Note: the PDK is modified. The flow below ran on IHP SG13G2 with a modified .lib file, in which the cells' delays, pin capacitances and power were randomly rescaled. The results are therefore not those of the original IHP SG13G2. The other PDK files (.lef, .gds, wire RC) are unchanged.

==> src/rtl/object_pixel_source_pkg.sv <==
// Shared constants and object-slot layout for the object pixel layer.
// Imported by the hit tester and the top.
package object_pixel_source_pkg;

  localparam int SCR_W = 640;
  localparam int SCR_H = 480;
  localparam logic [11:0] TRANSPARENT = 12'h000;

  localparam int COORD_W = 10;
  localparam int SPR_IDX_W = 3;

  typedef struct packed {
    logic                 active;
    logic [COORD_W-1:0]   x;
    logic [COORD_W-1:0]   y;
    logic [SPR_IDX_W-1:0] sprite;
  } obj_t;

endpackage

==> src/rtl/object_pixel_source_hit_test.sv <==
// Combinational bounds compare of one pixel against all slots.
// Lowest-index hit wins and supplies sprite and in-sprite offset.
module obj_hit_test
  import object_pixel_source_pkg::*;
#(
  parameter int NOBJ  = 4,
  parameter int SPR_W = 64,
  parameter int SPR_H = 64,
  localparam int DX_W = $clog2(SPR_W),
  localparam int DY_W = $clog2(SPR_H)
) (
  input  logic [9:0]            pix_x,
  input  logic [9:0]            pix_y,
  input  obj_t [NOBJ-1:0]       objs,
  output logic                  hit,
  output logic [SPR_IDX_W-1:0]  spr,
  output logic [DX_W-1:0]       dx,
  output logic [DY_W-1:0]       dy
);

  logic [10:0] ex;
  logic [10:0] ey;
  logic        in_x;
  logic        in_y;

  always_comb begin
    hit  = 1'b0;
    spr  = '0;
    dx   = '0;
    dy   = '0;
    ex   = '0;
    ey   = '0;
    in_x = 1'b0;
    in_y = 1'b0;
    // Walk from lowest priority up so the lowest index overwrites last.
    for (int i = NOBJ - 1; i >= 0; i--) begin
      ex   = {1'b0, pix_x} - {1'b0, objs[i].x};
      ey   = {1'b0, pix_y} - {1'b0, objs[i].y};
      in_x = (pix_x >= objs[i].x) &&
             ({1'b0, pix_x} < ({1'b0, objs[i].x} + 11'(SPR_W)));
      in_y = (pix_y >= objs[i].y) &&
             ({1'b0, pix_y} < ({1'b0, objs[i].y} + 11'(SPR_H)));
      if (objs[i].active && in_x && in_y) begin
        hit = 1'b1;
        spr = objs[i].sprite;
        dx  = ex[DX_W-1:0];
        dy  = ey[DY_W-1:0];
      end
    end
  end

endmodule

==> src/rtl/object_pixel_source.sv <==
// Object layer: double-buffered slot table and 3-stage pixel pipeline
// (hit test -> sprite ROM read -> colour register).
module object_pixel_source
  import object_pixel_source_pkg::*;
#(
  parameter int NOBJ   = 4,
  parameter int NSPR   = 8,
  parameter int SPR_W  = 64,
  parameter int SPR_H  = 64,
  parameter int ADDR_W = 15
) (
  input  logic                    clk,
  input  logic                    rstn,
  input  logic                    pix_en,
  input  logic [9:0]              pix_x,
  input  logic [9:0]              pix_y,
  input  logic                    frame_start,
  input  logic                    upd_valid,
  output logic                    upd_ready,
  input  logic [$clog2(NOBJ)-1:0] upd_idx,
  input  logic [9:0]              upd_x,
  input  logic [9:0]              upd_y,
  input  logic [$clog2(NSPR)-1:0] upd_sprite,
  input  logic                    upd_active,
  output logic [ADDR_W-1:0]       rom_addr,
  input  logic [11:0]             rom_data,
  output logic [11:0]             datao,
  output logic                    datao_valid
);

  localparam int DX_W = $clog2(SPR_W);
  localparam int DY_W = $clog2(SPR_H);

  obj_t [NOBJ-1:0] shadow_q, shadow_d;
  obj_t [NOBJ-1:0] active_q, active_d;

  logic [ADDR_W-1:0] rom_addr_q, rom_addr_d;
  logic              hit1_q, hit1_d;
  logic              v1_q, v1_d;
  logic              hit2_q, hit2_d;
  logic              v2_q, v2_d;
  logic [11:0]       datao_q, datao_d;
  logic              dv_q, dv_d;

  logic                 hit;
  logic [SPR_IDX_W-1:0] spr;
  logic [DX_W-1:0]      dx;
  logic [DY_W-1:0]      dy;

  obj_hit_test #(
    .NOBJ (NOBJ),
    .SPR_W(SPR_W),
    .SPR_H(SPR_H)
  ) u_hit (
    .pix_x(pix_x),
    .pix_y(pix_y),
    .objs (active_q),
    .hit  (hit),
    .spr  (spr),
    .dx   (dx),
    .dy   (dy)
  );

  // A write offered during the commit cycle waits one cycle.
  assign upd_ready = !frame_start;

  always_comb begin
    shadow_d = shadow_q;
    if (upd_valid && upd_ready) begin
      shadow_d[upd_idx] = {upd_active, upd_x, upd_y, upd_sprite};
    end
    active_d = frame_start ? shadow_q : active_q;

    rom_addr_d = hit ? {spr, dy, dx} : rom_addr_q;
    hit1_d     = hit && pix_en;
    v1_d       = pix_en;
    hit2_d     = hit1_q;
    v2_d       = v1_q;
    datao_d    = hit2_q ? rom_data : TRANSPARENT;
    dv_d       = v2_q;
  end

  always_ff @(posedge clk) begin
    if (!rstn) begin
      shadow_q   <= '0;
      active_q   <= '0;
      rom_addr_q <= '0;
      hit1_q     <= 1'b0;
      v1_q       <= 1'b0;
      hit2_q     <= 1'b0;
      v2_q       <= 1'b0;
      datao_q    <= '0;
      dv_q       <= 1'b0;
    end else begin
      shadow_q   <= shadow_d;
      active_q   <= active_d;
      rom_addr_q <= rom_addr_d;
      hit1_q     <= hit1_d;
      v1_q       <= v1_d;
      hit2_q     <= hit2_d;
      v2_q       <= v2_d;
      datao_q    <= datao_d;
      dv_q       <= dv_d;
    end
  end

  assign rom_addr    = rom_addr_q;
  assign datao       = datao_q;
  assign datao_valid = dv_q;

endmodule
==> config.mk <==
export PLATFORM = ihp-sg13g2
export DESIGN_NAME = object_pixel_source
export DESIGN_NICKNAME = d
export VERILOG_FILES = /design/src/rtl/object_pixel_source_pkg.sv /design/src/rtl/object_pixel_source_hit_test.sv /design/src/rtl/object_pixel_source.sv
export SDC_FILE = /design/constraint.sdc
export NUM_CORES = 1
export LEC_CHECK = 0
export ABC_CLOCK_PERIOD_IN_PS = 3500
export BUFFER_PORTS_ARGS = -buffer_cell sg13g2_buf_2
export CAP_MARGIN = 15
export CORE_ASPECT_RATIO = 0.7
export CORE_MARGIN = 17
export CORE_UTILIZATION = 33
export DETAILED_ROUTE_END_ITERATION = 8
export HOLD_SLACK_MARGIN = 0.02
export LIB_FILES = /design/modified/sg13g2_stdcell_typ_1p20V_25C.lib
export SLEW_MARGIN = 20
export SYNTH_ARGS = -nofsm -noshare
export SYNTH_HDL_FRONTEND = slang
export SYNTH_SLANG_ARGS = --single-unit
==> constraint.sdc <==
create_clock -name clk -period 3.5 [get_ports clk]
set_clock_uncertainty 0.2 [all_clocks]
set_input_delay 0.35 -clock clk [delete_from_list [all_inputs] [get_ports clk]]
set_output_delay 0.35 -clock clk [all_outputs]
set_load 0.005 [all_outputs]
==> ihp-sg13g2_excerpts/config.mk <==
# Excerpt of ihp-sg13g2/config.mk
# A value set with ?= is a default, which the design's own settings replace.
export DONT_USE_CELLS += \
sg13g2_lgcp_1 \
sg13g2_sighold \
sg13g2_slgcp_1 \
sg13g2_dfrbp_2
export MIN_ROUTING_LAYER    ?= Metal2
export MAX_ROUTING_LAYER    ?= Metal5
==> ihp-sg13g2_excerpts/tech.lef <==
# Excerpt of ihp-sg13g2/lef/sg13g2_tech.lef
LAYER Metal1
  TYPE ROUTING ;
  DIRECTION HORIZONTAL ;
  PITCH 0.42 ;
  WIDTH 0.16 ;
END Metal1
LAYER Metal2
  TYPE ROUTING ;
  DIRECTION VERTICAL ;
  PITCH 0.48 ;
  WIDTH 0.20 ;
END Metal2
LAYER Metal3
  TYPE ROUTING ;
  DIRECTION HORIZONTAL ;
  PITCH 0.42 ;
  WIDTH 0.20 ;
END Metal3
LAYER Metal4
  TYPE ROUTING ;
  DIRECTION VERTICAL ;
  PITCH 0.48 ;
  WIDTH 0.20 ;
END Metal4
LAYER Metal5
  TYPE ROUTING ;
  DIRECTION HORIZONTAL ;
  PITCH 0.42 ;
  WIDTH 0.20 ;
END Metal5
# Excerpt of ihp-sg13g2/lef/sg13g2_stdcell.lef
SITE CoreSite
  CLASS CORE ;
  SIZE 0.48 BY 3.78 ;
END CoreSite
==> ihp-sg13g2_excerpts/setRC.tcl <==
# Excerpt of ihp-sg13g2/setRC.tcl
# Resistance in kohm and capacitance in pF, per um of wire. Final timing uses extracted values instead.
set_layer_rc -layer Metal2 -resistance 2.53519E-03 -capacitance 1.69121E-04
set_layer_rc -layer Metal3 -resistance 1.54329E-03 -capacitance 1.82832E-04
set_layer_rc -layer Metal4 -resistance 6.31424E-04 -capacitance 1.66454E-04
set_layer_rc -layer Metal5 -resistance 6.84051E-04 -capacitance 8.57431E-05
set_wire_rc -signal -resistance 2.07259E-03 -capacitance 1.73072E-04
set_wire_rc -clock -resistance 2.48603E-03 -capacitance 1.44812E-04
==> ihp-sg13g2_excerpts/modified/cells.lib <==
/* Modified .lib (not the original IHP SG13G2 values) */
/* An excerpt, not the whole library; the values are the modified ones that the flow read. It holds,
   for a selection of cell families, the type with the most total area after synthesis of run 1. It
   also covers part of the worst setup path after layout of run 1. Delay tables are given for some
   arcs of that path, cut to the rows and columns near its slews and loads. Where several tables fit
   an arc's edges, the slowest sets its delay; tables that set no delay on this path are left out.
   Further tables are examples, with their first few index points only. Everything else is left out.
   */
/* /design/modified/sg13g2_stdcell_typ_1p20V_25C.lib (modified) */
library (sg13g2_stdcell_typ_1p20V_25C) {
  delay_model : table_lookup;
  capacitive_load_unit (1,pf);
  leakage_power_unit : "1pW";
  time_unit : "1ns";
  voltage_unit : "1V";
  nom_voltage : 1.2;
  power_lut_template (POWER_7x7ds1) {
    variable_1 : input_transition_time;
    variable_2 : total_output_net_capacitance;
  }
  lu_table_template (TIMING_DELAY_7x7ds1) {
    variable_1 : input_net_transition;
    variable_2 : total_output_net_capacitance;
  }
  power_lut_template (passive_POWER_7x1ds1) {
    variable_1 : input_transition_time;
  }
  cell (sg13g2_a21oi_1) {
    area : 9.072;
    cell_leakage_power : 74.41;
    pin (Y) {
      direction : "output";
      function : "!((A1*A2)+B1)";
      max_capacitance : 0.3;
      internal_power () {
        related_pin : "B1";
        rise_power (POWER_7x7ds1) {
          index_1 ("0.0186, 0.0966");
          index_2 ("0.001, 0.0234, 0.039");
          values ( \
            "0.00328512, 0.00394057, 0.00388011", \
            "0.00319805, 0.00357601, 0.00364637" \
          );
        }
      }
    }
    pin (A1) {
      direction : "input";
      capacitance : 0.00280295;
    }
    pin (A2) {
      direction : "input";
      capacitance : 0.00283603;
    }
    pin (B1) {
      direction : "input";
      capacitance : 0.00267681;
    }
  }
  cell (sg13g2_a221oi_1) {
    area : 14.5152;
    pin (Y) {
      direction : "output";
      function : "!((A1*A2)+(B1*B2)+C1)";
      max_capacitance : 0.3;
      timing () {
        related_pin : "C1";
        timing_sense : negative_unate;
        timing_type : combinational;
        when : "(!A1 * !A2 * B1 * !B2)";
        cell_rise (TIMING_DELAY_7x7ds1) {
          index_1 ("0.0186, 0.0966");
          index_2 ("0.001, 0.0234");
          values ( \
            "0.04806, 0.180029", \
            "0.0704944, 0.205542" \
          );
        }
      }
    }
    pin (A1) {
      direction : "input";
      capacitance : 0.00275889;
    }
    pin (A2) {
      direction : "input";
      capacitance : 0.0027923;
    }
    pin (B1) {
      direction : "input";
      capacitance : 0.00271981;
    }
    pin (B2) {
      direction : "input";
      capacitance : 0.00280915;
    }
    pin (C1) {
      direction : "input";
      capacitance : 0.00265599;
    }
  }
  cell (sg13g2_and2_1) {
    area : 9.072;
    cell_leakage_power : 108.712;
    pin (X) {
      direction : "output";
      function : "(A*B)";
      max_capacitance : 0.3;
      timing () {
        related_pin : "A";
        timing_sense : positive_unate;
        timing_type : combinational;
        cell_rise (TIMING_DELAY_7x7ds1) {
          index_1 ("0.0186, 0.0966, 0.174");
          index_2 ("0.001, 0.0234");
          values ( \
            "0.0583418, 0.118872", \
            "0.0866687, 0.148056", \
            "0.105258, 0.167372" \
          );
        }
      }
    }
    pin (A) {
      direction : "input";
      capacitance : 0.00175437;
    }
    pin (B) {
      direction : "input";
      capacitance : 0.00174992;
    }
  }
  cell (sg13g2_buf_1) {
    area : 7.2576;
    cell_leakage_power : 69.4997;
    pin (X) {
      direction : "output";
      function : "A";
      max_capacitance : 0.3;
      timing () {
        related_pin : "A";
        timing_sense : positive_unate;
        timing_type : combinational;
        cell_rise (TIMING_DELAY_7x7ds1) {
          index_1 ("0.0186, 0.0966, 0.174, 0.3294");
          index_2 ("0.0234, 0.039, 0.0648");
          values ( \
            "0.118774, 0.163658, 0.237744", \
            "0.153705, 0.198661, 0.272631", \
            "0.175902, 0.220773, 0.294867", \
            "0.208785, 0.253572, 0.327331" \
          );
        }
      }
    }
    pin (A) {
      direction : "input";
      capacitance : 0.00153911;
    }
  }
  cell (sg13g2_buf_2) {
    area : 9.072;
    pin (X) {
      direction : "output";
      function : "A";
      max_capacitance : 0.6;
      timing () {
        related_pin : "A";
        timing_sense : positive_unate;
        timing_type : combinational;
        cell_fall (TIMING_DELAY_7x7ds1) {
          index_1 ("0.0186, 0.0966");
          index_2 ("0.001, 0.0468");
          values ( \
            "0.0628791, 0.126245", \
            "0.100249, 0.164953" \
          );
        }
      }
    }
    pin (A) {
      direction : "input";
      capacitance : 0.0017811;
    }
  }
  cell (sg13g2_dfrbpq_1) {
    area : 48.9888;
    cell_leakage_power : 495.201;
    pin (Q) {
      direction : "output";
      function : "IQ";
      max_capacitance : 0.3;
      timing () {
        related_pin : "CLK";
        timing_sense : non_unate;
        timing_type : rising_edge;
        cell_rise (TIMING_DELAY_7x7ds1) {
          index_1 ("0.0186, 0.0966, 0.174");
          index_2 ("0.001, 0.0234");
          values ( \
            "0.139118, 0.197185", \
            "0.172556, 0.231135", \
            "0.195401, 0.253873" \
          );
        }
      }
    }
    pin (CLK) {
      direction : "input";
      capacitance : 0.00238192;
      internal_power () {
        rise_power (passive_POWER_7x1ds1) {
          index_1 ("0.0186, 0.0966");
          values ( \
            "0.0117096, 0.0113001" \
          );
        }
      }
    }
    pin (D) {
      direction : "input";
      capacitance : 0.00122087;
    }
    pin (RESET_B) {
      direction : "input";
      capacitance : 0.00437453;
    }
    ff (IQ,IQN) {
      clear : "RESET_B'";
      clocked_on : "CLK";
      next_state : "D";
    }
  }
  cell (sg13g2_inv_1) {
    area : 5.4432;
    cell_leakage_power : 73.7137;
    pin (Y) {
      direction : "output";
      function : "!(A)";
      max_capacitance : 0.3;
      timing () {
        related_pin : "A";
        timing_sense : negative_unate;
        timing_type : combinational;
        cell_rise (TIMING_DELAY_7x7ds1) {
          index_1 ("0.0186, 0.0966");
          index_2 ("0.001, 0.0234, 0.039");
          values ( \
            "0.0133671, 0.055183, 0.0832891", \
            "0.0258917, 0.0827964, 0.112022" \
          );
        }
      }
    }
    pin (A) {
      direction : "input";
      capacitance : 0.00206456;
    }
  }
  cell (sg13g2_mux2_1) {
    area : 18.144;
    cell_leakage_power : 194.608;
    pin (X) {
      direction : "output";
      function : "(!S*A0)+(S*A1)";
      max_capacitance : 0.3;
      timing () {
        related_pin : "A0";
        timing_sense : positive_unate;
        timing_type : combinational;
        cell_rise (TIMING_DELAY_7x7ds1) {
          index_1 ("0.0186, 0.0966, 0.174");
          index_2 ("0.001, 0.0234");
          values ( \
            "0.0863164, 0.163473", \
            "0.125117, 0.202637", \
            "0.151521, 0.230016" \
          );
        }
      }
    }
    pin (A0) {
      direction : "input";
      capacitance : 0.0020298;
    }
    pin (A1) {
      direction : "input";
      capacitance : 0.00210577;
    }
    pin (S) {
      direction : "input";
      capacitance : 0.00368673;
    }
  }
  cell (sg13g2_nand2_1) {
    area : 7.2576;
    cell_leakage_power : 82.0581;
    pin (Y) {
      direction : "output";
      function : "!(A*B)";
      max_capacitance : 0.3;
      internal_power () {
        related_pin : "B";
        rise_power (POWER_7x7ds1) {
          index_1 ("0.0186, 0.0966, 0.174");
          index_2 ("0.001, 0.0234");
          values ( \
            "0.00339513, 0.00365192", \
            "0.00312961, 0.00341498", \
            "0.0033321, 0.00330765" \
          );
        }
      }
    }
    pin (A) {
      direction : "input";
      capacitance : 0.00199129;
    }
    pin (B) {
      direction : "input";
      capacitance : 0.0020549;
    }
  }
  cell (sg13g2_nand2b_1) {
    area : 9.072;
    pin (Y) {
      direction : "output";
      function : "!(!A_N*B)";
      max_capacitance : 0.3;
      timing () {
        related_pin : "A_N";
        timing_sense : positive_unate;
        timing_type : combinational;
        cell_fall (TIMING_DELAY_7x7ds1) {
          index_1 ("0.0186, 0.0966");
          index_2 ("0.001, 0.0234");
          values ( \
            "0.0695418, 0.176141", \
            "0.105292, 0.212551" \
          );
        }
      }
    }
    pin (A_N) {
      direction : "input";
      capacitance : 0.0015471;
    }
    pin (B) {
      direction : "input";
      capacitance : 0.00208751;
    }
  }
  cell (sg13g2_nor2_1) {
    area : 7.2576;
    cell_leakage_power : 95.362;
    pin (Y) {
      direction : "output";
      function : "!(A+B)";
      max_capacitance : 0.3;
      timing () {
        related_pin : "A";
        timing_sense : negative_unate;
        timing_type : combinational;
        cell_rise (TIMING_DELAY_7x7ds1) {
          index_1 ("0.0186, 0.0966");
          index_2 ("0.001, 0.0234, 0.039");
          values ( \
            "0.0335583, 0.138334, 0.210157", \
            "0.0524885, 0.163232, 0.235297" \
          );
        }
      }
    }
    pin (A) {
      direction : "input";
      capacitance : 0.00218929;
    }
    pin (B) {
      direction : "input";
      capacitance : 0.00210172;
    }
  }
  cell (sg13g2_o21ai_1) {
    area : 9.072;
    cell_leakage_power : 91.1808;
    pin (Y) {
      direction : "output";
      function : "!((A1+A2)*B1)";
      max_capacitance : 0.3;
      timing () {
        related_pin : "A2";
        timing_sense : negative_unate;
        timing_type : combinational;
        cell_fall (TIMING_DELAY_7x7ds1) {
          index_1 ("0.0186, 0.0966, 0.174, 0.3294");
          index_2 ("0.001, 0.0234");
          values ( \
            "0.0279189, 0.0949078", \
            "0.0444216, 0.119806", \
            "0.0534426, 0.140333", \
            "0.0641143, 0.173388" \
          );
        }
      }
    }
    pin (A1) {
      direction : "input";
      capacitance : 0.00310183;
    }
    pin (A2) {
      direction : "input";
      capacitance : 0.00307335;
    }
    pin (B1) {
      direction : "input";
      capacitance : 0.00295286;
    }
  }
  cell (sg13g2_or2_1) {
    area : 9.072;
    cell_leakage_power : 90.767;
    pin (X) {
      direction : "output";
      function : "(A+B)";
      max_capacitance : 0.3;
      timing () {
        related_pin : "A";
        timing_sense : positive_unate;
        timing_type : combinational;
        cell_rise (TIMING_DELAY_7x7ds1) {
          index_1 ("0.0186, 0.0966");
          index_2 ("0.001, 0.0234");
          values ( \
            "0.054112, 0.117447", \
            "0.0897892, 0.153627" \
          );
        }
      }
    }
    pin (A) {
      direction : "input";
      capacitance : 0.00219719;
    }
    pin (B) {
      direction : "input";
      capacitance : 0.00204444;
    }
  }
  cell (sg13g2_tiehi) {
    area : 7.2576;
    cell_leakage_power : 43.5496;
    pin (L_HI) {
      direction : "output";
      function : "1";
    }
  }
  cell (sg13g2_xnor2_1) {
    area : 14.5152;
    cell_leakage_power : 122.703;
    pin (Y) {
      direction : "output";
      function : "!(A^B)";
      max_capacitance : 0.3;
      timing () {
        related_pin : "A";
        timing_sense : non_unate;
        timing_type : combinational;
        cell_rise (TIMING_DELAY_7x7ds1) {
          index_1 ("0.0186, 0.0966, 0.174");
          index_2 ("0.001, 0.0234, 0.039");
          values ( \
            "0.0451488, 0.154724, 0.229368", \
            "0.0680084, 0.181424, 0.25637", \
            "0.0822092, 0.204485, 0.280078" \
          );
        }
      }
    }
    pin (A) {
      direction : "input";
      capacitance : 0.00511583;
    }
    pin (B) {
      direction : "input";
      capacitance : 0.00463036;
    }
  }
}
The following results are with the modified .lib, not the original.
* Use of the excerpt's cells after synthesis of run 1
Cells by type:
- dfrbpq_1 | count 224, area of all instances 10973.5 µm²
- nand2_1 | count 343, area of all instances 2489.4 µm²
- a21oi_1 | count 267, area of all instances 2422.2 µm²
- o21ai_1 | count 123, area of all instances 1115.9 µm²
- nand2b_1 | count 102, area of all instances 925.3 µm²
- buf_1 | count 121, area of all instances 878.2 µm²
- xnor2_1 | count 52, area of all instances 754.8 µm²
- a221oi_1 | count 36, area of all instances 522.5 µm²
- nor2_1 | count 72, area of all instances 522.5 µm²
- and2_1 | count 34, area of all instances 308.4 µm²
- inv_1 | count 48, area of all instances 261.3 µm²
- buf_2 | count 23, area of all instances 208.7 µm²
- mux2_1 | count 4, area of all instances 72.6 µm²
- or2_1 | count 8, area of all instances 72.6 µm²
- tiehi | count 1, area of all instances 7.3 µm²
- types not in the excerpt (20) | count 232, area of all instances 2831.3 µm²
- total | count 1690, area of all instances 24366.4 µm²

* Slew, load and delay along the final worst setup path of run 1
Extracted parasitics: loads include the wires, and delays are computed at the effective capacitance, not at the whole load.
Launch: path type input -> register, input arrival 0.3500 ns
Arc by arc:
- buf_2 | pins A -> X, edge in and out fall -> fall, wire delay to the input 0.0001 ns, input slew 0.0002 ns, load capacitance 0.0214 pF, cell delay 0.0819 ns, output arrival 0.4320 ns
- buf_1 | pins A -> X, edge in and out fall -> fall, wire delay to the input 0.0003 ns, input slew 0.0453 ns, load capacitance 0.0281 pF, cell delay 0.1339 ns, output arrival 0.5662 ns
- nand2b_1 | pins A_N -> Y, edge in and out fall -> fall, wire delay to the input 0.0003 ns, input slew 0.0957 ns, load capacitance 0.0076 pF, cell delay 0.1365 ns, output arrival 0.7030 ns
- a221oi_1 | pins B1 -> Y, edge in and out fall -> rise, wire delay to the input 0.0001 ns, input slew 0.0678 ns, load capacitance 0.0149 pF, cell delay 0.1876 ns, output arrival 0.8907 ns
- o21ai_1 | pins A1 -> Y, edge in and out rise -> fall, wire delay to the input 0.0002 ns, input slew 0.1927 ns, load capacitance 0.0062 pF, cell delay 0.0853 ns, output arrival 0.9763 ns
- nand3_1 | pins B -> Y, edge in and out fall -> rise, wire delay to the input 0.0001 ns, input slew 0.0517 ns, load capacitance 0.0043 pF, cell delay 0.0572 ns, output arrival 1.0335 ns
- nand3_1 | pins C -> Y, edge in and out rise -> fall, wire delay to the input 0.0000 ns, input slew 0.0443 ns, load capacitance 0.0058 pF, cell delay 0.1053 ns, output arrival 1.1389 ns
- a221oi_1 | pins B2 -> Y, edge in and out fall -> rise, wire delay to the input 0.0001 ns, input slew 0.0862 ns, load capacitance 0.0386 pF, cell delay 0.3690 ns, output arrival 1.5080 ns
- a221oi_1 | pins B1 -> Y, edge in and out rise -> fall, wire delay to the input 0.0008 ns, input slew 0.4181 ns, load capacitance 0.0195 pF, cell delay 0.2180 ns, output arrival 1.7268 ns
- nand2_1 | pins B -> Y, edge in and out fall -> rise, wire delay to the input 0.0002 ns, input slew 0.1715 ns, load capacitance 0.0194 pF, cell delay 0.1651 ns, output arrival 1.8922 ns
- buf_1 | pins A -> X, edge in and out rise -> rise, wire delay to the input 0.0003 ns, input slew 0.1322 ns, load capacitance 0.0284 pF, cell delay 0.1782 ns, output arrival 2.0706 ns
- o21ai_1 | pins A2 -> Y, edge in and out rise -> fall, wire delay to the input 0.0004 ns, input slew 0.1259 ns, load capacitance 0.0047 pF, cell delay 0.0611 ns, output arrival 2.1322 ns
- a221oi_1 | pins C1 -> Y, edge in and out fall -> rise, wire delay to the input 0.0000 ns, input slew 0.0359 ns, load capacitance 0.0077 pF, cell delay 0.0926 ns, output arrival 2.2248 ns
End of the path: data arrival time 2.2249 ns, required time 3.4127 ns, path slack 1.1878 ns

The following results are with the modified .lib, not the original.
==> results_dict.tcl, run 1 <==
set metrics [dict create \
    place_hpwl_um 45500 \
    run_status "completed" \
    drive_gt1_share_pct 6.56 \
    ys_warnings 1 \
    ant_nets 0 \
    htree_levels 2 \
    hold_ws_ns 0.0251 \
    hold_path_depth 1 \
    post_cts.repair.setup_buffers 0 \
    grt_first_pass_wirelength_um 84300 \
    cts_tree "done" \
    critical_path.cell_chain "buf_2 -> buf_1 -> nand2b_1 -> a221oi_1 -> o21ai_1 -> nand3_1 -> nand3_1 -> a221oi_1 -> a221oi_1 -> nand2_1 -> buf_1 -> o21ai_1 -> a221oi_1" \
    insertedDiodeCount 0 \
    grt_usage_pct 7.58 \
    die_width_um 359 \
    average_cell_area_after_synthesis_um2 14.4 \
    post_detailed_routing_wire_length_um 56000 \
    initial_antenna_violation_count 0 \
    max_fanout_violation_count 0 \
    r2r.worst_path.cells 12 \
    final_util_pct 38.4 \
    setup.worst_path.start_class "input port" \
    leakage_uw 2.19 \
    dr.first_iter.drc_count 610 \
    dieHeight_um 261 \
    grt_pass1_vias 12347 \
    finalHoldViolCount 0 \
    drt-vias-per-instance 5.92 \
    globalRouteOverflowTotal 0 \
    worst_setup_hold_path_clk_slew_ns 0.02 \
    numClockSinks 224 \
    cpLargestDelayFamily "compound AO/OA/AOI/OAI gates" \
    finalPower_uw 6430 \
    layout-area-overhead-vs-synth_pct 14.1 \
    fp-row-count 59 \
    total_number_of_vias 11921 \
    setup_viol 0 \
    synth_cell_types 35 \
    routedWlPerCell_um 27.8 \
    pin_count 92 \
    finalWeightedCongestion 0.465 \
    period_share_pct 66.1 \
    clk_latency_ns 0.24 \
    worst_path_max_delay_cell "a221oi_1" \
    synth_area_mm2 0.0244 \
    worst-endpoint-arrival_ns 2.22 \
    report.final.slew_viol_count 0 \
    max_slew_margin_pct 83.3 \
    synth.yosys.seq_area_share_pct 45.0 \
    worst-setup-path-type "input port to flop" \
    cts-buffers-inserted 33 \
    power_density_relative_to_cell_area_mw_per_mm2 231 \
    max_cap_viol_count 0 \
    synth_ff_type "dfrbpq_1" \
    fin_nets 2078 \
    core-area_mm2 0.0724 \
    syn-instance-count 1690 \
    path_max_fanout 7 \
    n_tap_cell 0 \
    period_needed_ns 2.31 \
    timing_worst_slew_pin_value_ns 0.418 \
    peakVddDrop_v 0.00364 \
    buffer_ports.inserted 91 \
    grt_max_degree 9 \
    timing.critical_path.slowest_cell_delay_ns 0.37 \
    firstDrtPassIters 4 \
    max_clock_freq_ghz 0.432 \
    hold_wc_path_type "flop to flop" \
    cts_buffer_depth 3 \
    critical-path-top-cell-by-count "a221oi_1" \
    initial_utilization_pct 33.7 \
    critical_path_buffer_and_inverter_count 3 \
    unrepaired_setup_endpoints_after_global_routing "false" \
    detail_route.drc_violations 0 \
    die_area_mm2 0.0938 \
    clk_root_buffer_cell "buf_16" \
    critical_path_depth 13 \
    postSynthRegisterBits 224 \
    timing.critical_path.required_ns 3.41 \
    setup_tns_ns 0 \
    timing.critical_path.to_type "flop" \
]
-- worst register-to-register path, stage delays in order, from the launching register on --
cell and delay [ns]:
dfrbpq_1 0.18, nor2b_1 0.16, a221oi_1 0.17, o21ai_1 0.09, a21o_1 0.12, nand3_1 0.09
a221oi_1 0.27, and2_1 0.18, buf_1 0.20, buf_1 0.21, nand3_1 0.12, o21ai_1 0.04
a21o_1 0.06
-- synth_stat cells, types with 4 or more instances --
master,instances,area [µm²]
nand2b_1,102,925
a21o_1,18,229
o21ai_1,123,1120
inv_1,48,261
nor3_1,21,191
nand2_1,343,2490
buf_1,121,878
xnor2_1,52,755
or2_1,8,72.6
a21oi_1,267,2420
buf_2,23,209
a221oi_1,36,523
and3_1,4,50.8
nor2_1,72,523
and2_1,34,308
nand3_1,29,263
mux2_1,4,72.6
buf_4,7,102
dfrbpq_1,224,11000
xor2_1,26,377
nor4_1,7,76.2
nand4_1,13,142
or3_1,4,50.8
a22oi_1,26,282
buf_8,14,330
nor2b_1,46,417
-- path summary, 6_finish.rpt --
path                                  from                   endpoint  slack (ns)
setup / recovery                  pix_x[1]  rom_addr[12]$_SDFFE_PN0P_        1.19
hold / removal           hit1_q$_SDFF_PN0_          hit2_q$_SDFF_PN0_        0.03
setup reg to reg  active_q[3]$_SDFFE_PN0P_   rom_addr[8]$_SDFFE_PN0P_        1.32
hold reg to reg          hit1_q$_SDFF_PN0_          hit2_q$_SDFF_PN0_        0.03
-- stage by stage --
stage | cell area [µm²] | std cells | worst slack, ns
3_3_place_gp | 26100 | 1969 | 1.07
2_1_floorplan | 26000 | 1913 | 1.62
3_5_place_dp | 26100 | 1969 | 0.987
5_1_grt | 27800 | 2013 | 1.05
4_1_cts | 27800 | 2013 | 1.26
6_report | 27800 | 2013 | 1.19
-- cell families after synthesis --
| kind of cell | after synthesis | share of synthesized area [%] |
|---|---|---|
| AOI/OAI and AO/OA | 470 | 18.8 |
| xor gates and xnor gates | 78 | 4.65 |
| buffers and inverters | 217 | 7.89 |
| DFF | 224 | 45.0 |
| muxes | 4 | 0.298 |
| other | 1 | 0.0298 |
| and+or+nand+nor | 696 | 23.3 |
-- registers in the layout (all words and copies together) (netlist names) --
register	cells
datao_valid	1
rom_addr	15
hit2_q	1
hit1_q	1
v1_q	1
active_q	96
datao	12
shadow_q	96
dv_d	1
-- cell usage in the layout, fill, tap and decap left out --
master,instances
nand2_1,343
a21oi_1,267
dfrbpq_1,224
tiehi,224
buf_1,133
o21ai_1,123
nand2b_1,102
buf_2,91
nor2_1,72
xnor2_1,52
inv_1,48
nor2b_1,46
a221oi_1,36
and2_1,34
buf_16,33
nand3_1,29
a22oi_1,26
xor2_1,26
nor3_1,21
a21o_1,18
nand4_1,13
dlygate4sd3_1,11
or2_1,8
nor4_1,7
and3_1,4
or3_1,4
mux2_1,4
nor2b_2,3
and4_1,3
nand2b_2,3
or4_1,2
inv_2,1
nand3b_1,1
nand2_2,1
-- routing by layer --
metal | share of wire [%] | vias to the layer above | GRT usage, % | routed length, µm
Metal1 | - | 6231 | - | -
Metal2 | 45 | 5443 | 15.4 | 24900
Metal4 | 2.0 | 8 | 0 | 1100
Metal5 | 0.097 | - | 0 | 54
Metal3 | 53 | 239 | 14.9 | 29900
-- cell type report --
class | instances | area [µm²]
clock buffers | 33 | 1500
fillers | 4650 | 44600
inverters | 49 | 269
multi-input cells | 1248 | 11500
flip-flops and latches | 224 | 11000
tie cells | 224 | 1630
repair buffers | 235 | 1970
-- repair_timing --
| item | 4_1_cts | 5_1_grt |
|---|---|---|
| endpoints found under the setup margin | 0 | 0 |
| gates resized for setup | 0 | 0 |
| hold buffers | 11 | 0 |
| endpoints found under the hold margin | 11 | 0 |
-- report_power, final --
| part | internal, µW | switching (µW) |
|---|---|---|
| Combinational | 159 | 199 |
| Clock | 1690 | 647 |
| Sequential | 3720 | 15.9 |
Note: power is estimated with default switching activity, not from simulation.
==> run 2: changes to the inputs <==
- ABC_CLOCK_PERIOD_IN_PS: 3500 -> 2100
- clock period: 3.5 -> 2.1 ns (I/O delays scaled with it)
The following results are with the modified .lib, not the original.
==> results_dict.tcl, run 2 (synthesis results as in run 1) <==
set metrics [dict create \
    clk_latency_ns 0.25 \
    setup.worst_path.start_class "flop" \
    pin_count 92 \
    layout.cells.most_common_list "nand2_1, a21oi_1, dfrbpq_1, tiehi, buf_1" \
    final.fill_count 4617 \
    dieHeight_um 261 \
    firstDrtPassIters 4 \
    buffer_ports.inserted 91 \
    max_cap_viol_count 0 \
    setup_slack_ns 0.114 \
    drt-vias-per-instance 5.89 \
    routedWlPerCell_um 27.5 \
    place_hpwl_um 46400 \
    core-area_mm2 0.0724 \
    power_density_relative_to_cell_area_mw_per_mm2 377 \
    critical_path.cell_chain "nor2b_2 -> a221oi_1 -> or3_1 -> a221oi_1 -> or4_1 -> and4_1 -> buf_1 -> buf_2 -> buf_1 -> a21oi_1 -> nand2b_1 -> a21oi_1" \
    period_share_pct 94.6 \
    numClockSinks 224 \
    worst_path_max_delay_cell "or3_1" \
    setup_viol 0 \
    peakVddDrop_v 0.00710 \
    timing.critical_path.slowest_cell_delay_ns 0.19 \
    grt_pass1_vias 12488 \
    drive_gt1_share_pct 6.70 \
    ant_nets 0 \
    hold_wc_path_type "flop to flop" \
    report.final.slew_viol_count 0 \
    fin_nets 2141 \
    insertedDiodeCount 0 \
    timing_worst_slew_pin_value_ns 0.357 \
    globalRouteOverflowTotal 0 \
    worst_setup_hold_path_clk_slew_ns 0.02 \
    grt_max_degree 9 \
    initial_antenna_violation_count 0 \
    die_width_um 359 \
    post_detailed_routing_wire_length_um 57100 \
    htree_levels 2 \
    setup_tns_ns 0 \
    finalWeightedCongestion 0.470 \
    dr.first_iter.drc_count 616 \
    initial_utilization_pct 33.7 \
    layout-area-overhead-vs-synth_pct 17.2 \
    path_max_fanout 7 \
    fp-row-count 59 \
    clk_root_buffer_cell "buf_16" \
    final-seq-area_mm2 0.0110 \
    max_fanout_violation_count 0 \
    total_number_of_vias 12227 \
    run_status "completed" \
    finalHoldViolCount 0 \
    grt_first_pass_wirelength_um 85900 \
    preCtsSetupSlack_ns 0.0111 \
    period_needed_ns 1.99 \
    worst-setup-path-type "flop to flop" \
    detail_route.drc_violations 0 \
    worst-endpoint-arrival_ns 1.92 \
    grt_usage_pct 7.73 \
    cts_buffer_depth 3 \
    area_taken_by_multi_input_logic_gates_mm2 0.0115 \
    finalPower_uw 10800 \
    timing.critical_path.to_type "flop" \
    cts_tree "done" \
    cts-buffers-inserted 33 \
    die_area_mm2 0.0938 \
    max_slew_margin_pct 85.8 \
    timing.critical_path.required_ns 2.04 \
    max_clock_freq_ghz 0.503 \
    leakage_uw 2.16 \
    n_tap_cell 0 \
    unrepaired_setup_endpoints_after_global_routing "false" \
    most_frequent_standard_cell_in_the_layout_excluding_fill_and_tap_cells "nand2_1" \
]
[run 2: cell types whose count changed in the layout (fill, tap and decap cells not counted), sizes merged]
cell,before,now
buf,257,289
dlygate4sd3,11,42
[run 2: critical path: cells and delay by family (launching register included)]
| kind | cells | cell delay [ns] |
|---|---|---|
| buffers and inverters | 3 | 0.41 |
| AOI/OAI and AO/OA | 4 | 0.39 |
| and+or+nand+nor | 5 | 0.71 |
| DFF | 1 | 0.17 |
[run 2: power by group]
group	internal (µW)	switching, µW	total [µW]
Sequential	6200	27.4	6230
Combinational	308	342	649
Clock	2810	1090	3900
[run 2: routing by layer]
layer   share of wire, %  GRT usage [%]  routed length [µm]
Metal2                45           15.7               25600
Metal3                53           15.1               30300
Metal4               2.0         0.0759                1150
Metal5              0.18              0                 104
[run 2: stage by stage]
step	hold slack [ns]	util, %	cells	area, µm²
2_1_floorplan	0.0165	-	1913	26000
3_3_place_gp	0.0178	36.4	1998	26300
3_5_place_dp	0.0196	36.4	1998	26300
4_1_cts	0.0238	39.4	2073	28500
5_1_grt	0.0323	39.5	2076	28600
6_report	0.0240	39.5	2076	28600
[run 2: what timing repair did]
| item | 4_1_cts | 5_1_grt |
|---|---|---|
| endpoints found under the setup margin | 0 | 14 |
| hold buffers | 42 | 0 |
| gates resized for setup | 0 | 2 |
| setup buffers | 0 | 3 |
| hold endpoints to repair | 112 | 0 |
[run 2: path summary, 6_finish.rpt]
| path | startpoint | endpoint | slack, ns | depth (start not counted) |
|---|---|---|---|---|
| worst max-delay path | active_q[27]$_SDFFE_PN0P_ | rom_addr[7]$_SDFFE_PN0P_ | 0.11 | 12 |
| worst min-delay path | v1_q$_SDFF_PN0_ | dv_d$_SDFF_PN0_ | 0.02 | 1 |
| worst max register to register | active_q[27]$_SDFFE_PN0P_ | rom_addr[7]$_SDFFE_PN0P_ | 0.11 | 12 |
| worst min register to register | v1_q$_SDFF_PN0_ | dv_d$_SDFF_PN0_ | 0.02 | 1 |
[run 2: area by class of cell]
class	count	area share (%)
Sequential cell	224	38.4
Tie cell	224	5.69
Inverter	49	0.940
Multi-Input combinational cell	1248	40.2
Clock buffer	33	5.24
Timing Repair Buffer	298	9.52
==> run 3: changes to the inputs <==
- CAP_MARGIN: 15 -> not set
- SYNTH_HIERARCHICAL: not set -> 1
The following results are with the modified .lib, not the original.
==> results_dict.tcl, run 3 <==
set metrics [dict create \
    average_cell_area_after_synthesis_um2 16.5 \
    violations "setup timing" \
    worst-endpoint-arrival_ns 2.06 \
    max_slew_margin_pct 82.3 \
    hold_wc_path_type "flop to flop" \
    stdcell_area_mm2 0.0304 \
    report.final.slew_viol_count 0 \
    synth_cell_types 36 \
    path_max_fanout 6 \
    endpoint_of_the_lowest_slack_register_to_register_path "rom_addr[0]$_SDFFE_PN0P_" \
    layout.cells.most_common_list "and2_1, tiehi, dfrbpq_1" \
    setup_tns_ns -0.0425 \
    clk_latency_ns 0.24 \
    post_detailed_routing_wire_length_um 56200 \
    synth.largest_area_cell "dfrbpq_1" \
    ys_warnings 4 \
    setup_viol 4 \
    worst_setup_hold_path_clk_slew_ns 0.02 \
    synth_top_cells_by_count "and2_1, dfrbpq_1, mux2_1" \
    r2r.worst_path.cells 15 \
    dieHeight_um 270 \
    dr.first_iter.drc_count 433 \
    setup_slack_ns -0.0191 \
    n_tap_cell 0 \
    unrepaired_setup_endpoints_after_global_routing "true" \
    finalHoldViolCount 0 \
    ant_nets 0 \
    grt_max_degree 9 \
    period_needed_ns 2.12 \
    core-area_mm2 0.0775 \
    max_fanout_violation_count 0 \
    capturing_element_of_the_worst_setup_path "rom_addr[14]$_SDFFE_PN0P_" \
    cts_buffer_depth 3 \
    timing.critical_path.required_ns 2.04 \
    power_density_relative_to_cell_area_mw_per_mm2 357 \
    synth_area_mm2 0.0262 \
    grt_pass1_vias 11922 \
    syn-instance-count 1586 \
    die_width_um 371 \
    grt_first_pass_wirelength_um 84800 \
    run_status "finished with violations" \
    htree_levels 2 \
    postSynthRegisterBits 224 \
    max_cap_viol_count 0 \
    place_hpwl_um 45500 \
    finalWeightedCongestion 0.535 \
    total_number_of_vias 11443 \
    peakVddDrop_v 0.00848 \
    die_area_mm2 0.0999 \
    numClockSinks 224 \
    grt_usage_pct 7.22 \
    routedWlPerCell_um 28.0 \
    post_dp_cell_area_mm2 0.0283 \
    fp-row-count 61 \
    buffer_ports.inserted 91 \
    fin_nets 2073 \
    timing_worst_slew_pin_value_ns 0.445 \
    setup_slack_of_the_most_critical_reg_to_reg_path_ns 0.01 \
    layout-area-overhead-vs-synth_pct 16.2 \
    clk_root_buffer_cell "buf_16" \
    leakage_uw 2.34 \
    drive_gt1_share_pct 10.3 \
    cts-buffers-inserted 33 \
    most_frequent_standard_cell_in_the_layout_excluding_fill_and_tap_cells "and2_1" \
    max_clock_freq_ghz 0.472 \
    drt-vias-per-instance 5.70 \
    cts_tree "done" \
    synth_ff_type "dfrbpq_1" \
    cp-startpoint "pix_y[0]" \
    post-synth-top-count-cell "and2_1" \
    setup.worst_path.start_class "input port" \
    pin_count 92 \
    firstDrtPassIters 5 \
    insertedDiodeCount 0 \
    timing.critical_path.to_type "flop" \
    main_area_contributors_after_synthesis "dfrbpq_1, mux2_1, and2_1" \
    timing.rr.start "active_q[37]$_SDFFE_PN0P_" \
    worst-setup-path-type "input port to flop" \
    yosys.area.top_type_share_pct 41.9 \
    initial_utilization_pct 33.8 \
    synth.yosys.seq_area_share_pct 41.9 \
    globalRouteOverflowTotal 0 \
    detail_route.drc_violations 0 \
    period_share_pct 101 \
    initial_antenna_violation_count 0 \
]
-- run 3: changes by cell type in the layout (fill, tap and decap cells not counted), moves of 40 or more --
cell and delta:
mux2_1 +205, nand2b_1 -49, o21ai_1 -40, nand2_1 -287, and2_1 +244, a21oi_1 -206
-- run 3: how the worst min path moves through the flow --
stage	from	to	cells past startpoint
2_1_floorplan	dv_d$_SDFF_PN0_	datao_valid$_SDFF_PN0_	1
3_3_place_gp	v1_q$_SDFF_PN0_	dv_d$_SDFF_PN0_	1
3_5_place_dp	v1_q$_SDFF_PN0_	dv_d$_SDFF_PN0_	1
4_1_cts	upd_x[4]	shadow_q[17]$_SDFFE_PN0P_	3
5_1_grt	upd_y[5]	shadow_q[80]$_SDFFE_PN0P_	3
6_report	v1_q$_SDFF_PN0_	dv_d$_SDFF_PN0_	1
-- run 3: metrics by stage --
stage	hold WS, ns	setup WS [ns]	utilization [%]	power (µW)	cells
after detailed placement	0.0215	-0.224	36.5	6990	1938
after CTS	0.0202	0.00334	38.8	10900	1990
final	0.0266	-0.0191	39.3	10900	2008
after floorplan	0.0165	0.0789	-	6840	1809
after global placement	0.0188	-0.181	36.5	6980	1938
after global routing	0.0320	-0.114	39.3	11200	2008
-- run 3: cells by family (layout without fill, tap and decap cells) --
kind of cell	Yosys count	after routing	share of synthesized area (%)
AOI/OAI and AO/OA	229	229	9.11
and+or+nand+nor	621	621	21.5
other	1	224	0.0277
DFF	224	224	41.9
muxes	209	209	14.5
buffers and inverters	219	418	8.31
xor gates and xnor gates	83	83	4.60
-- run 3: power by group --
group | total (µW) | switching, µW | internal, µW
logic | 738 | 316 | 422
clock network | 3900 | 1090 | 2810
registers | 6230 | 25.5 | 6210
total | 10900 | 1430 | 9440
-- run 3: timing repair --
item | 4_1_cts | 5_1_grt
setup endpoints to repair | 6 | 15
setup buffers | 3 | 18
hold endpoints to repair | 19 | 0
pin swaps | 6 | 33
resized for setup | 2 | 40
hold buffers | 16 | 0
-- run 3: per-layer routing --
| layer | up-vias | track usage, % | wire [µm] | share of wire [%] |
|---|---|---|---|---|
| Metal1 | 6102 | - | - | - |
| Metal4 | 2 | 0.0254 | 1010 | 1.8 |
| Metal5 | - | 0 | 10 | 0.018 |
| Metal2 | 5125 | 14.6 | 25300 | 45 |
| Metal3 | 214 | 14.2 | 29900 | 53 |
-- run 3: area by class of cell --
class	count	area, µm²
fillers	4853	47100
multi-input cells	1142	13100
flip-flops and latches	224	11000
repair buffers	332	2930
tie cells	224	1630
clock buffers	33	1500
inverters	53	288
-- run 3: critical path, stage by stage --
cell      delay (ns)
buf_2           0.11
buf_1           0.12
nand3b_1        0.18
buf_2           0.13
nor2b_1         0.06
o21ai_1         0.10
a221oi_1        0.10
o21ai_1         0.09
nand4_1         0.10
buf_2           0.12
nor3_2          0.16
buf_8           0.13
a21oi_2         0.04
a221oi_1        0.14
a21o_1          0.09
mux2_1          0.09
and2_1          0.07
